File: config.mk
export PLATFORM = asap7
export DESIGN_NAME = wvr_vec_reader
export DESIGN_NICKNAME = d
export VERILOG_FILES = /design/src/rtl/wvr_vec_reader.sv
export SDC_FILE = /design/constraint.sdc
export NUM_CORES = 1
export LEC_CHECK = 0
export BUFFER_PORTS_ARGS = -buffer_cell BUFx2_ASAP7_75t_R
export CAP_MARGIN = 5
export CORE_UTILIZATION = 45
export CORNER = TC
export DETAILED_ROUTE_END_ITERATION = 10
export PLACE_DENSITY = 0.7
export SYNTH_ARGS = -nofsm -noshare
export SYNTH_HDL_FRONTEND = slang
export SYNTH_SLANG_ARGS = --single-unit
File: constraint.sdc
# times in ps, capacitances in fF
create_clock -name clk -period 2420 [get_ports clk]
set_input_delay 726 -clock clk [delete_from_list [all_inputs] [get_ports clk]]
set_output_delay 726 -clock clk [all_outputs]
set_load 5 [all_outputs]
File: src/rtl/wvr_vec_reader.sv
// Vector read sequencer: sweeps the register file read port and packs up to NWORDS words into one vector.
// Optional macro WVR_RD_REG_EN selects a registered (one-cycle latency) register-file read port.
module wvr_vec_reader #(
    parameter int NWORDS = 16,
    parameter int AW     = 5
) (
    input  logic                  clk,
    input  logic                  rst,
    input  logic                  start_valid,
    output logic                  start_ready,
    input  logic [1:0]            VL,
    input  logic [AW-1:0]         base,
    output logic [AW-1:0]         ra,
    input  logic [31:0]           rd,
    output logic                  out_valid,
    input  logic                  out_ready,
    output logic [32*NWORDS-1:0]  out_data,
    output logic                  out_err
);

    localparam int IW = $clog2(NWORDS) + 1;
    localparam int OW = $clog2(32 * NWORDS);

    localparam logic [1:0] ST_IDLE = 2'd0;
    localparam logic [1:0] ST_READ = 2'd1;
    localparam logic [1:0] ST_DONE = 2'd2;

    logic [1:0]            state_r;
    logic [1:0]            vl_r;
    logic [AW-1:0]         ra_r;
    logic [IW-1:0]         idx_r;
    logic                  out_valid_r;
    logic                  out_err_r;
    logic [32*NWORDS-1:0]  out_data_r;
    logic [IW-1:0]         len_s;
    logic [OW-1:0]         wr_off_s;

    function automatic logic [IW-1:0] vl_len(input logic [1:0] vl);
        case (vl)
            2'b00:   vl_len = IW'(1);
            2'b01:   vl_len = IW'(4);
            2'b10:   vl_len = IW'(NWORDS);
            default: vl_len = IW'(1);
        endcase
    endfunction

`ifdef WVR_RD_REG_EN
    // rd lags ra by one cycle, so captures follow issues through this pipe stage
    logic          cap_vld_r;
    logic [IW-1:0] cap_idx_r;

    // Bit offset of the word being captured, from the delayed capture index
    always_comb begin
        wr_off_s = {cap_idx_r[IW-2:0], 5'b00000};
    end
`else
    // Bit offset of the word being captured, from the issue index
    always_comb begin
        wr_off_s = {idx_r[IW-2:0], 5'b00000};
    end
`endif

    // Word count of the latched request
    always_comb begin
        len_s = vl_len(vl_r);
    end

    // Request acceptance, address sweep, packing and output handshake
    always_ff @(posedge clk or posedge rst) begin
        if (rst) begin
            state_r     <= ST_IDLE;
            vl_r        <= 2'b00;
            ra_r        <= '0;
            idx_r       <= '0;
            out_valid_r <= 1'b0;
            out_err_r   <= 1'b0;
            out_data_r  <= '0;
`ifdef WVR_RD_REG_EN
            cap_vld_r   <= 1'b0;
            cap_idx_r   <= '0;
`endif
        end else begin
            case (state_r)
                ST_IDLE: begin
                    if (start_valid) begin
                        vl_r       <= VL;
                        ra_r       <= base;
                        idx_r      <= '0;
                        out_data_r <= '0;
`ifdef WVR_RD_REG_EN
                        cap_vld_r  <= 1'b0;
                        cap_idx_r  <= '0;
`endif
                        if (VL == 2'b11) begin
                            out_err_r <= 1'b1;
                            state_r   <= ST_DONE;
                        end else begin
                            out_err_r <= 1'b0;
                            state_r   <= ST_READ;
                        end
                    end
                end
                ST_READ: begin
`ifdef WVR_RD_REG_EN
                    if (idx_r != len_s) begin
                        ra_r  <= ra_r + AW'(1);
                        idx_r <= idx_r + IW'(1);
                    end
                    cap_vld_r <= (idx_r != len_s);
                    cap_idx_r <= idx_r;
                    if (cap_vld_r) begin
                        out_data_r[wr_off_s +: 32] <= rd;
                        if (cap_idx_r == len_s - IW'(1)) begin
                            state_r <= ST_DONE;
                        end
                    end
`else
                    out_data_r[wr_off_s +: 32] <= rd;
                    ra_r  <= ra_r + AW'(1);
                    idx_r <= idx_r + IW'(1);
                    if (idx_r == len_s - IW'(1)) begin
                        state_r <= ST_DONE;
                    end
`endif
                end
                ST_DONE: begin
                    // out_valid rises one cycle after entering DONE and drops on the handshake edge
                    if (!out_valid_r) begin
                        out_valid_r <= 1'b1;
                    end else if (out_ready) begin
                        out_valid_r <= 1'b0;
                        state_r     <= ST_IDLE;
                    end
                end
                default: begin
                    state_r <= ST_IDLE;
                end
            endcase
        end
    end

    assign start_ready = (state_r == ST_IDLE);
    assign ra          = ra_r;
    assign out_valid   = out_valid_r;
    assign out_err     = out_err_r;
    assign out_data    = out_data_r;

endmodule
==> results of run 1 <==
-- sequential cells by signal (all words and copies together), names as in the netlist --
signal     count
ra             5
out_valid      1
idx_r          5
vl_r           2
out_err        1
out_data     512
state_r        2
-- cells by family after synthesis --
logic type	Yosys count	share of synthesized area, %
and+or+nand+nor	401	9.831
other	1	0.01212
buffers and inverters	751	11.75
AOI/OAI and AO/OA	743	22.89
DFF	528	55.47
xor gates and xnor gates	1	0.04445
-- report_power, final --
part           total, mW  internal [mW]  switching [mW]
sequential         0.247          0.221          0.0262
combinational      0.338          0.107           0.231
clock              0.192          0.101          0.0913
-- final cells by class --
type                            count  share of cell area [%]
Clock buffer                       47                   2.722
Clock inverter                      5                 0.08497
Tap cell                          261                   1.774
Inverter                          530                   5.424
Multi-Input combinational cell   1145                   27.56
Timing Repair Buffer              590                   10.39
Tie cell                          528                   5.384
Sequential cell                   528                   46.66
-- routing by layer --
layer  track usage (%)  up-vias  wire length [um]
M1                   -     9172                 -
M2               33.67    15590              3669
M3               23.97     2692              4680
M4               4.462      309              1737
M5               1.914        2               257
M6                   0        0                 0
M7                   0        -                 0
-- stage by stage --
| step | util [%] | area [um2] | std cells |
|---|---|---|---|
| floorplan | - | 383.9 | 2952 |
| global placement | 52.47 | 416.1 | 3580 |
| detailed placement | 52.47 | 416.1 | 3580 |
| CTS | 53.98 | 428.1 | 3632 |
| global route | 54.09 | 429.0 | 3634 |
| finish | 54.09 | 429.0 | 3634 |
-- synth_stat cells (13+ instances only) --
library cell and instances:
AND2x2 16, AND3x1 53, OR3x1 254, DFFASRHQNx1 528
OA21x2 214, BUFx3 53, INVx1 528, BUFx2 139
BUFx6f 15, NAND2x1 40, OR2x2 13, OAI21x1 371
AO21x1 36, AO32x1 110
-- final timing paths --
path	from	endpoint	cells after the start	slack, ps
setup / recovery	start_valid	out_data[511]	8	1302
max in group asynchronous	rst	out_data[14]	4	1430
hold reg to reg	ra[3]	ra[3]	1	61
setup reg to reg	idx_r[3]	out_data[0]	6	1775
min in group asynchronous	rst	out_data[212]	2	640
hold / removal	ra[3]	ra[3]	1	61
-- cells in the final DEF (no fill, tap or decap), types with 5 or more instances in the layout --
cell,count
DFFASRHQNx1,528
NOR2x1,10
INVx3,6
OA21x2,214
OAI21x1,371
BUFx8,10
TIEHIx1,528
BUFx6f,6
AND3x1,53
OR3x1,254
BUFx2,567
AO32x1,110
BUFx16f,26
OR4x1,5
AND2x2,16
INVx1,527
BUFx10,7
NAND2x1,40
OR2x2,13
AO21x1,36
BUFx3,19
-- worst reg2reg max path: cells and delay by family (launching register included) --
family / cells / stage delay (ps)
AOI/OAI and AO/OA: 1 / 58
buffers and inverters: 2 / 162
DFF: 1 / 140
and+or+nand+nor: 3 / 265
==> summary.md, run 1 <==
| Metric | Value |
|---|---|
| DR vias | `27.77k` |
| Max incr delay on CP | `108 ps` |
| Routability cong. | `0.5737` |
| Clk buf depth | `3` |
| Library cells used by synthesis | `34` |
| Final setup fails | `0` |
| Fmax | `894.5 MHz` |
| Nets@finish | `3,395` |
| Hold Path Class | `reg -> reg` |
| Crit path kind | `in -> reg` |
| Residual DRC | `0` |
| Hold_buf cts | `0` |
| Worst-skew pair later-pin latency | `102 ps` |
| Fraction of layout instances using a drive strength above 1 | `26.65%` |
| Top cell type's share of synthesized area | `55.47%` |
| Worst-path cell chain | `BUFx2 > AND3x1 > BUFx6f > BUFx6f > BUFx24 > BUFx3 > OR3x1 > OAI21x1` |
| Post-DP HPWL | `7.014 mm` |
| Total power | `0.7776 mW` |
| Die ar. | `919.1 um2` |
| Max-slew violations | `148` |
| Vias in the first global route | `23.14k` |
| CTS buffer count | `29` |
| Core area | `793.0 um2` |
| Final Cycle Share | `46.19%` |
| Global-route wire length before repair | `14.89 mm` |
| Gr usage total | `12.91%` |
| Slowest cell on the critical path | `BUFx3` |
| Die height | `30.32 um` |
| Post_cts resized | `0` |
| Iteration-0 DRC Markers | `1,025` |
| Element type at the critical path end | `register` |
| Mapped Cells | `2,425` |
| Post-CTS setup buffers | `0` |
| Setup_tns | `0 ps` |
| Sequential Area | `200.2 um2` |
| CTS Root Cell | `BUFx8` |
| Max Clock Skew | `11.55 ps` |
| Largest net degree at the start of global routing | `158` |
| CP top delay family | `buffers and inverters` |
| Slew @ Worst Pin | `428.4 ps` |
| Clk sinks | `528` |
| Sequential cell area fraction in the yosys report | `55.47%` |
| PortBufs | `562` |
| Pre-CTS setup slack | `1245 ps` |
| Global route overflow | `0` |
| Violated checks | `max-slew violations` |
| # rows | `104` |
| Crit path buf inv count | `5` |
| RSZ-0062 raised after global routing | `false` |
| Startpoint types | `input pin` |
| Footprint of the multi-input gates | `118.2 um2` |
| Max FO, Critical Path | `93` |
| Worst setup margin | `1302 ps` |
| CTS H-tree lvls | `1` |
| Crit path DAT | `1189 ps` |
| Max IR drop VDD | `1.038 mV` |
| Layout Area Growth over Synthesis | `18.89%` |
| Vias/cell | `7.641` |
| Ant diodes | `0` |
| Ys Warns | `1` |
| Pwr/cell area | `1813 nW/um2` |
| #FFs+latches synth | `528` |
| Status | `complete, but fails checks` |
| Initial Utilization | `45.50%` |
| Syn Area/Cell | `0.1488 um2` |
| Top cell by count, worst path | `BUFx6f` |
| TritonRoute pass-1 iters | `4` |
| Required time of the worst setup path | `2491 ps` |
| CTS tree | `built` |
| Routed WL per cell | `2.847 um` |
| Async SR Flop Fraction | `100.0%` |
| Filler instances | `4,172` |
| Max_slew headroom | `-33.87%` |
| Max Cap Viol | `0` |
| Leading area contributor after synthesis | `DFFASRHQNx1` |
| Die Wd | `30.32 um` |
| Fin Hold WS | `60.93 ps` |
| Post-Syn Area | `360.8 um2` |
| Leak | `332.4 nW` |
| Endpoints failing hold | `0` |
| CTS clk-pin slew, worst paths | `22 ps` |
| Leading post-synthesis cells by cell area | `DFFASRHQNx1, OAI21x1, INVx1` |
| I/O Pins | `563` |
| Post-route minimum period | `1118 ps` |
| Top FF cell, synth | `DFFASRHQNx1` |
| WL final | `10.35 mm` |
| Routed Antenna Nets | `0` |
(Power assumes the default switching activity.)
==> inputs of run 2 (changes only) <==
Clock period 2420 ps to 1085 ps, I/O delays scaled along.
==> summary.md, run 2 (synthesis results as in run 1) <==
| Metric | Value |
|---|---|
| Worst-skew pair later-pin latency | `103 ps` |
| Vias/cell | `7.620` |
| Internal Pwr Total | `0.9255 mW` |
| Ant diodes | `0` |
| Fmax | `1652 MHz` |
| Startpoint types | `register` |
| Cell Area, Placed | `416.5 um2` |
| PortBufs | `562` |
| Required time of the worst setup path | `760 ps` |
| Setup_tns | `0 ps` |
| CTS buffer count | `29` |
| Total power | `1.715 mW` |
| Element type at the critical path end | `output port` |
| CTS tree | `built` |
| Clk buf depth | `3` |
| Max FFs per register | `512` |
| Leak | `331.3 nW` |
| Final setup fails | `0` |
| # rows | `104` |
| Hold_buf cts | `0` |
| Routability cong. | `0.5724` |
| I/O Pins | `563` |
| Die height | `30.32 um` |
| Post-DP HPWL | `7.121 mm` |
| Sequential share of power | `32.0%` |
| Residual DRC | `0` |
| WL final | `10.42 mm` |
| Routed Antenna Nets | `0` |
| Global route overflow | `0` |
| Pwr/cell area | `3997 nW/um2` |
| Design Area, Final | `429.0 um2` |
| Max-slew violations | `0` |
| Die ar. | `919.1 um2` |
| Grt M3 use | `24.35%` |
| CTS clk-pin slew, worst paths | `20 ps` |
| CTS H-tree lvls | `1` |
| Largest net degree at the start of global routing | `152` |
| GRT M4 Usage | `4.483%` |
| Crit path DAT | `280 ps` |
| Nets@finish | `3,399` |
| Max Clock Skew | `12.51 ps` |
| Hold Path Class | `reg -> reg` |
| Routed WL per cell | `2.863 um` |
| Fin Hold WS | `61.53 ps` |
| M2 usage | `33.63%` |
| Final core occ | `54.10%` |
| Crit path kind | `reg -> out` |
| Max FO, Critical Path | `13` |
| Layout Area Growth over Synthesis | `18.91%` |
| Status | `completed` |
| Core area | `793.0 um2` |
| RSZ-0062 raised after global routing | `false` |
| Clock Power Share | `24.0%` |
| Gr usage total | `13.02%` |
| Switching Power | `0.7893 mW` |
| Non-Filler Instances | `3,639` |
| Post_cts resized | `0` |
| Iteration-0 DRC Markers | `661` |
| Slew @ Worst Pin | `311.9 ps` |
| Die Wd | `30.32 um` |
| Worst setup margin | `479.5 ps` |
| Placed cells | `3,585` |
| Most frequent cells in the layout | `BUFx2, DFFASRHQNx1, TIEHIx1, INVx1, OAI21x1` |
| Post-route minimum period | `605.5 ps` |
| Busiest grt layer | `M2` |
| Initial Utilization | `45.50%` |
| Global-route wire length before repair | `14.95 mm` |
| Clk sinks | `528` |
| TritonRoute pass-1 iters | `4` |
| Fraction of layout instances using a drive strength above 1 | `26.76%` |
| Max Cap Viol | `0` |
| CTS Root Cell | `BUFx8` |
| Pre-CTS setup slack | `488.0 ps` |
| Switching share of power | `46.02%` |
| Final Cycle Share | `55.81%` |
| Vias in the first global route | `22.90k` |
| Post-CTS setup buffers | `0` |
| DR vias | `27.73k` |
| Max_slew headroom | `2.543%` |
| Combinational power share | `44.0%` |
| Endpoints failing hold | `0` |
| Max IR drop VDD | `1.854 mV` |
| Commonest non-fill, non-tap cell in the layout | `BUFx2` |
## run 2: cell count changes in the layout (fill, tap and decap cells not counted), moves of 2 or more
cell	delta
BUFx10	-5
BUFx8	-6
BUFx2	-2
INVx4	+4
INVx5	+3
BUFx3	+6
## run 2: power groups by stage
stage	logic [mW]	clock network (mW)	registers (mW)
3_5_place_dp	0.752	0	0.559
3_3_place_gp	0.748	0	0.558
6_report	0.755	0.411	0.549
4_1_cts	0.752	0.412	0.550
5_1_grt	0.783	0.428	0.554
2_1_floorplan	0.615	0	0.552
## run 2: final cells by class
type / count / area (um2)
flip-flops and latches: 528 / 200.2
clock inverters: 19 / 2.639
well taps: 261 / 7.611
multi-input cells: 1145 / 118.2
clock buffers: 34 / 9.462
repair buffers: 594 / 44.53
inverters: 530 / 23.33
fillers: 4331 / 364.0
tie cells: 528 / 23.09
## run 2: final timing paths
| kind | start | to | slack (ps) | cells past startpoint |
|---|---|---|---|---|
| setup / recovery | state_r[1] | start_ready | 480 | 2 |
| hold / removal | ra[3] | ra[3] | 62 | 1 |
| setup reg to reg | idx_r[2] | out_data[23] | 497 | 6 |
| hold reg to reg | ra[3] | ra[3] | 62 | 1 |
| max in group asynchronous | rst | out_data[390] | 643 | 3 |
| min in group asynchronous | rst | out_data[21] | 241 | 2 |
## run 2: per-layer routing
metal	part of all wire [%]	wire [um]	vias to the layer above
M1	-	-	9181
M5	2.6	272	2
M7	0	0	-
M6	0	0	0
M2	36	3744	15630
M4	16	1643	313
M3	46	4756	2605
## run 2: worst max-delay path, stage by stage (launching register included)
cell         delay (ps)
DFFASRHQNx1         105
AND2x2               43
BUFx2                28
==> inputs of run 3 (changes only) <==
Settings changed: PLACE_DENSITY 0.7 to 0.72.
Clock period 1085 ps to 540 ps, I/O delays scaled along.
==> summary.md, run 3 (synthesis results as in run 1) <==
| Metric | Value |
|---|---|
| Nets@finish | `3,427` |
| Vias in the first global route | `23.46k` |
| Final setup fails | `0` |
| Max-slew violations | `0` |
| Vias/cell | `7.532` |
| Max FFs per register | `512` |
| Core area | `793.0 um2` |
| Post-route minimum period | `441.1 ps` |
| Crit path kind | `reg -> out` |
| CTS buffer count | `28` |
| HP Start | `ra[3]` |
| Die height | `30.32 um` |
| CTS H-tree lvls | `1` |
| Initial Utilization | `45.50%` |
| Die Wd | `30.32 um` |
| Non-Filler Instances | `3,667` |
| Commonest non-fill, non-tap cell in the layout | `BUFx2` |
| Most frequent cells in the layout | `BUFx2, DFFASRHQNx1, TIEHIx1, INVx1, OAI21x1` |
| Routability cong. | `0.5720` |
| Setup_tns | `0 ps` |
| Max_slew headroom | `23.02%` |
| Die ar. | `919.1 um2` |
| RSZ-0062 raised after global routing | `false` |
| Routed Antenna Nets | `0` |
| Fin Hold WS | `62.27 ps` |
| Leak | `337.7 nW` |
| Slew @ Worst Pin | `246.3 ps` |
| Pre-CTS setup slack | `118.0 ps` |
| # rows | `104` |
| Status | `completed` |
| Clk sinks | `528` |
| Crit path DAT | `279 ps` |
| Fraction of layout instances using a drive strength above 1 | `27.36%` |
| CTS tree | `built` |
| Total power | `3.474 mW` |
| Global route overflow | `0` |
| Max FO, Critical Path | `13` |
| Placed cells | `3,615` |
| Largest net degree at the start of global routing | `85` |
| Max IR drop VDD | `4.072 mV` |
| Post_cts resized | `0` |
| Hold Path Class | `reg -> reg` |
| Pwr/cell area | `8048 nW/um2` |
| CTS Root Cell | `BUFx8` |
| Post-CTS setup buffers | `0` |
| Global-route wire length before repair | `15.09 mm` |
| Post-DP HPWL | `7.283 mm` |
| Routed WL per cell | `2.832 um` |
| Required time of the worst setup path | `378 ps` |
| R2R Path Start | `idx_r[2]` |
| TritonRoute pass-1 iters | `4` |
| Start point of the critical path | `state_r[1]` |
| Worst-skew pair later-pin latency | `102 ps` |
| Clk buf depth | `3` |
| Element type at the critical path end | `output port` |
| Ant diodes | `0` |
| Gr usage total | `13.05%` |
| Layout Area Growth over Synthesis | `19.62%` |
| Hold_buf cts | `0` |
| Fmax | `2267 MHz` |
| Residual DRC | `0` |
| DR vias | `27.62k` |
| Max Cap Viol | `0` |
| WL final | `10.38 mm` |
| Endpoints failing hold | `0` |
| Iteration-0 DRC Markers | `743` |
| Max Clock Skew | `11.42 ps` |
| Worst setup margin | `98.88 ps` |
| Final Cycle Share | `81.69%` |
| I/O Pins | `563` |
| Startpoint types | `register` |
| CTS clk-pin slew, worst paths | `20 ps` |
| PortBufs | `562` |
[run 3: area by class of cell]
type                            instances  area (um2)
Fill cell                            4156       361.4
Tie cell                              528       23.09
Inverter                              530       23.40
Tap cell                              261       7.611
Clock inverter                         12       1.064
Timing Repair Buffer                  623       47.47
Clock buffer                           40       10.60
Sequential cell                       528       200.2
Multi-Input combinational cell       1145       118.2
[run 3: worst paths after layout]
check / to / slack [ps] / cells after the start
worst max-delay path: start_ready / 99 / 2
worst min-delay path: ra[3] / 62 / 1
worst max register to register: out_data[119] / 109 / 5
worst min register to register: ra[3] / 62 / 1
max in group asynchronous: out_data[418] / 294 / 3
min in group asynchronous: out_data[478] / 77 / 2
[run 3: power by group]
| part | internal, mW | leakage [nW] | switching (mW) |
|---|---|---|---|
| clock network | 0.421 | 17.7 | 0.416 |
| logic | 0.487 | 244 | 1.04 |
| registers | 0.990 | 75.9 | 0.123 |
[run 3: per-stage QoR]
stage / utilization (%) / instance area (um2)
after floorplan: - / 383.9
after global placement: 52.96 / 420.0
after detailed placement: 52.96 / 420.0
after CTS: 54.43 / 431.6
after global routing: 54.43 / 431.6
final: 54.43 / 431.6
[run 3: critical path, cell delays in order, from the launching register on]
cell	delay (ps)
DFFASRHQNx1	103
AND2x2	44
BUFx2	28
[run 3: metal layers]
| metal | wire, um | part of all wire, % | global-route usage, % | up-vias |
|---|---|---|---|---|
| M7 | 0 | 0 | 0 | - |
| M6 | 0 | 0 | 0 | 0 |
| M5 | 274 | 2.6 | 2.075 | 2 |
| M4 | 1711 | 16 | 4.292 | 342 |
| M3 | 4813 | 46 | 24.87 | 2700 |
| M2 | 3585 | 35 | 33.29 | 15340 |
| M1 | - | - | - | 9237 |
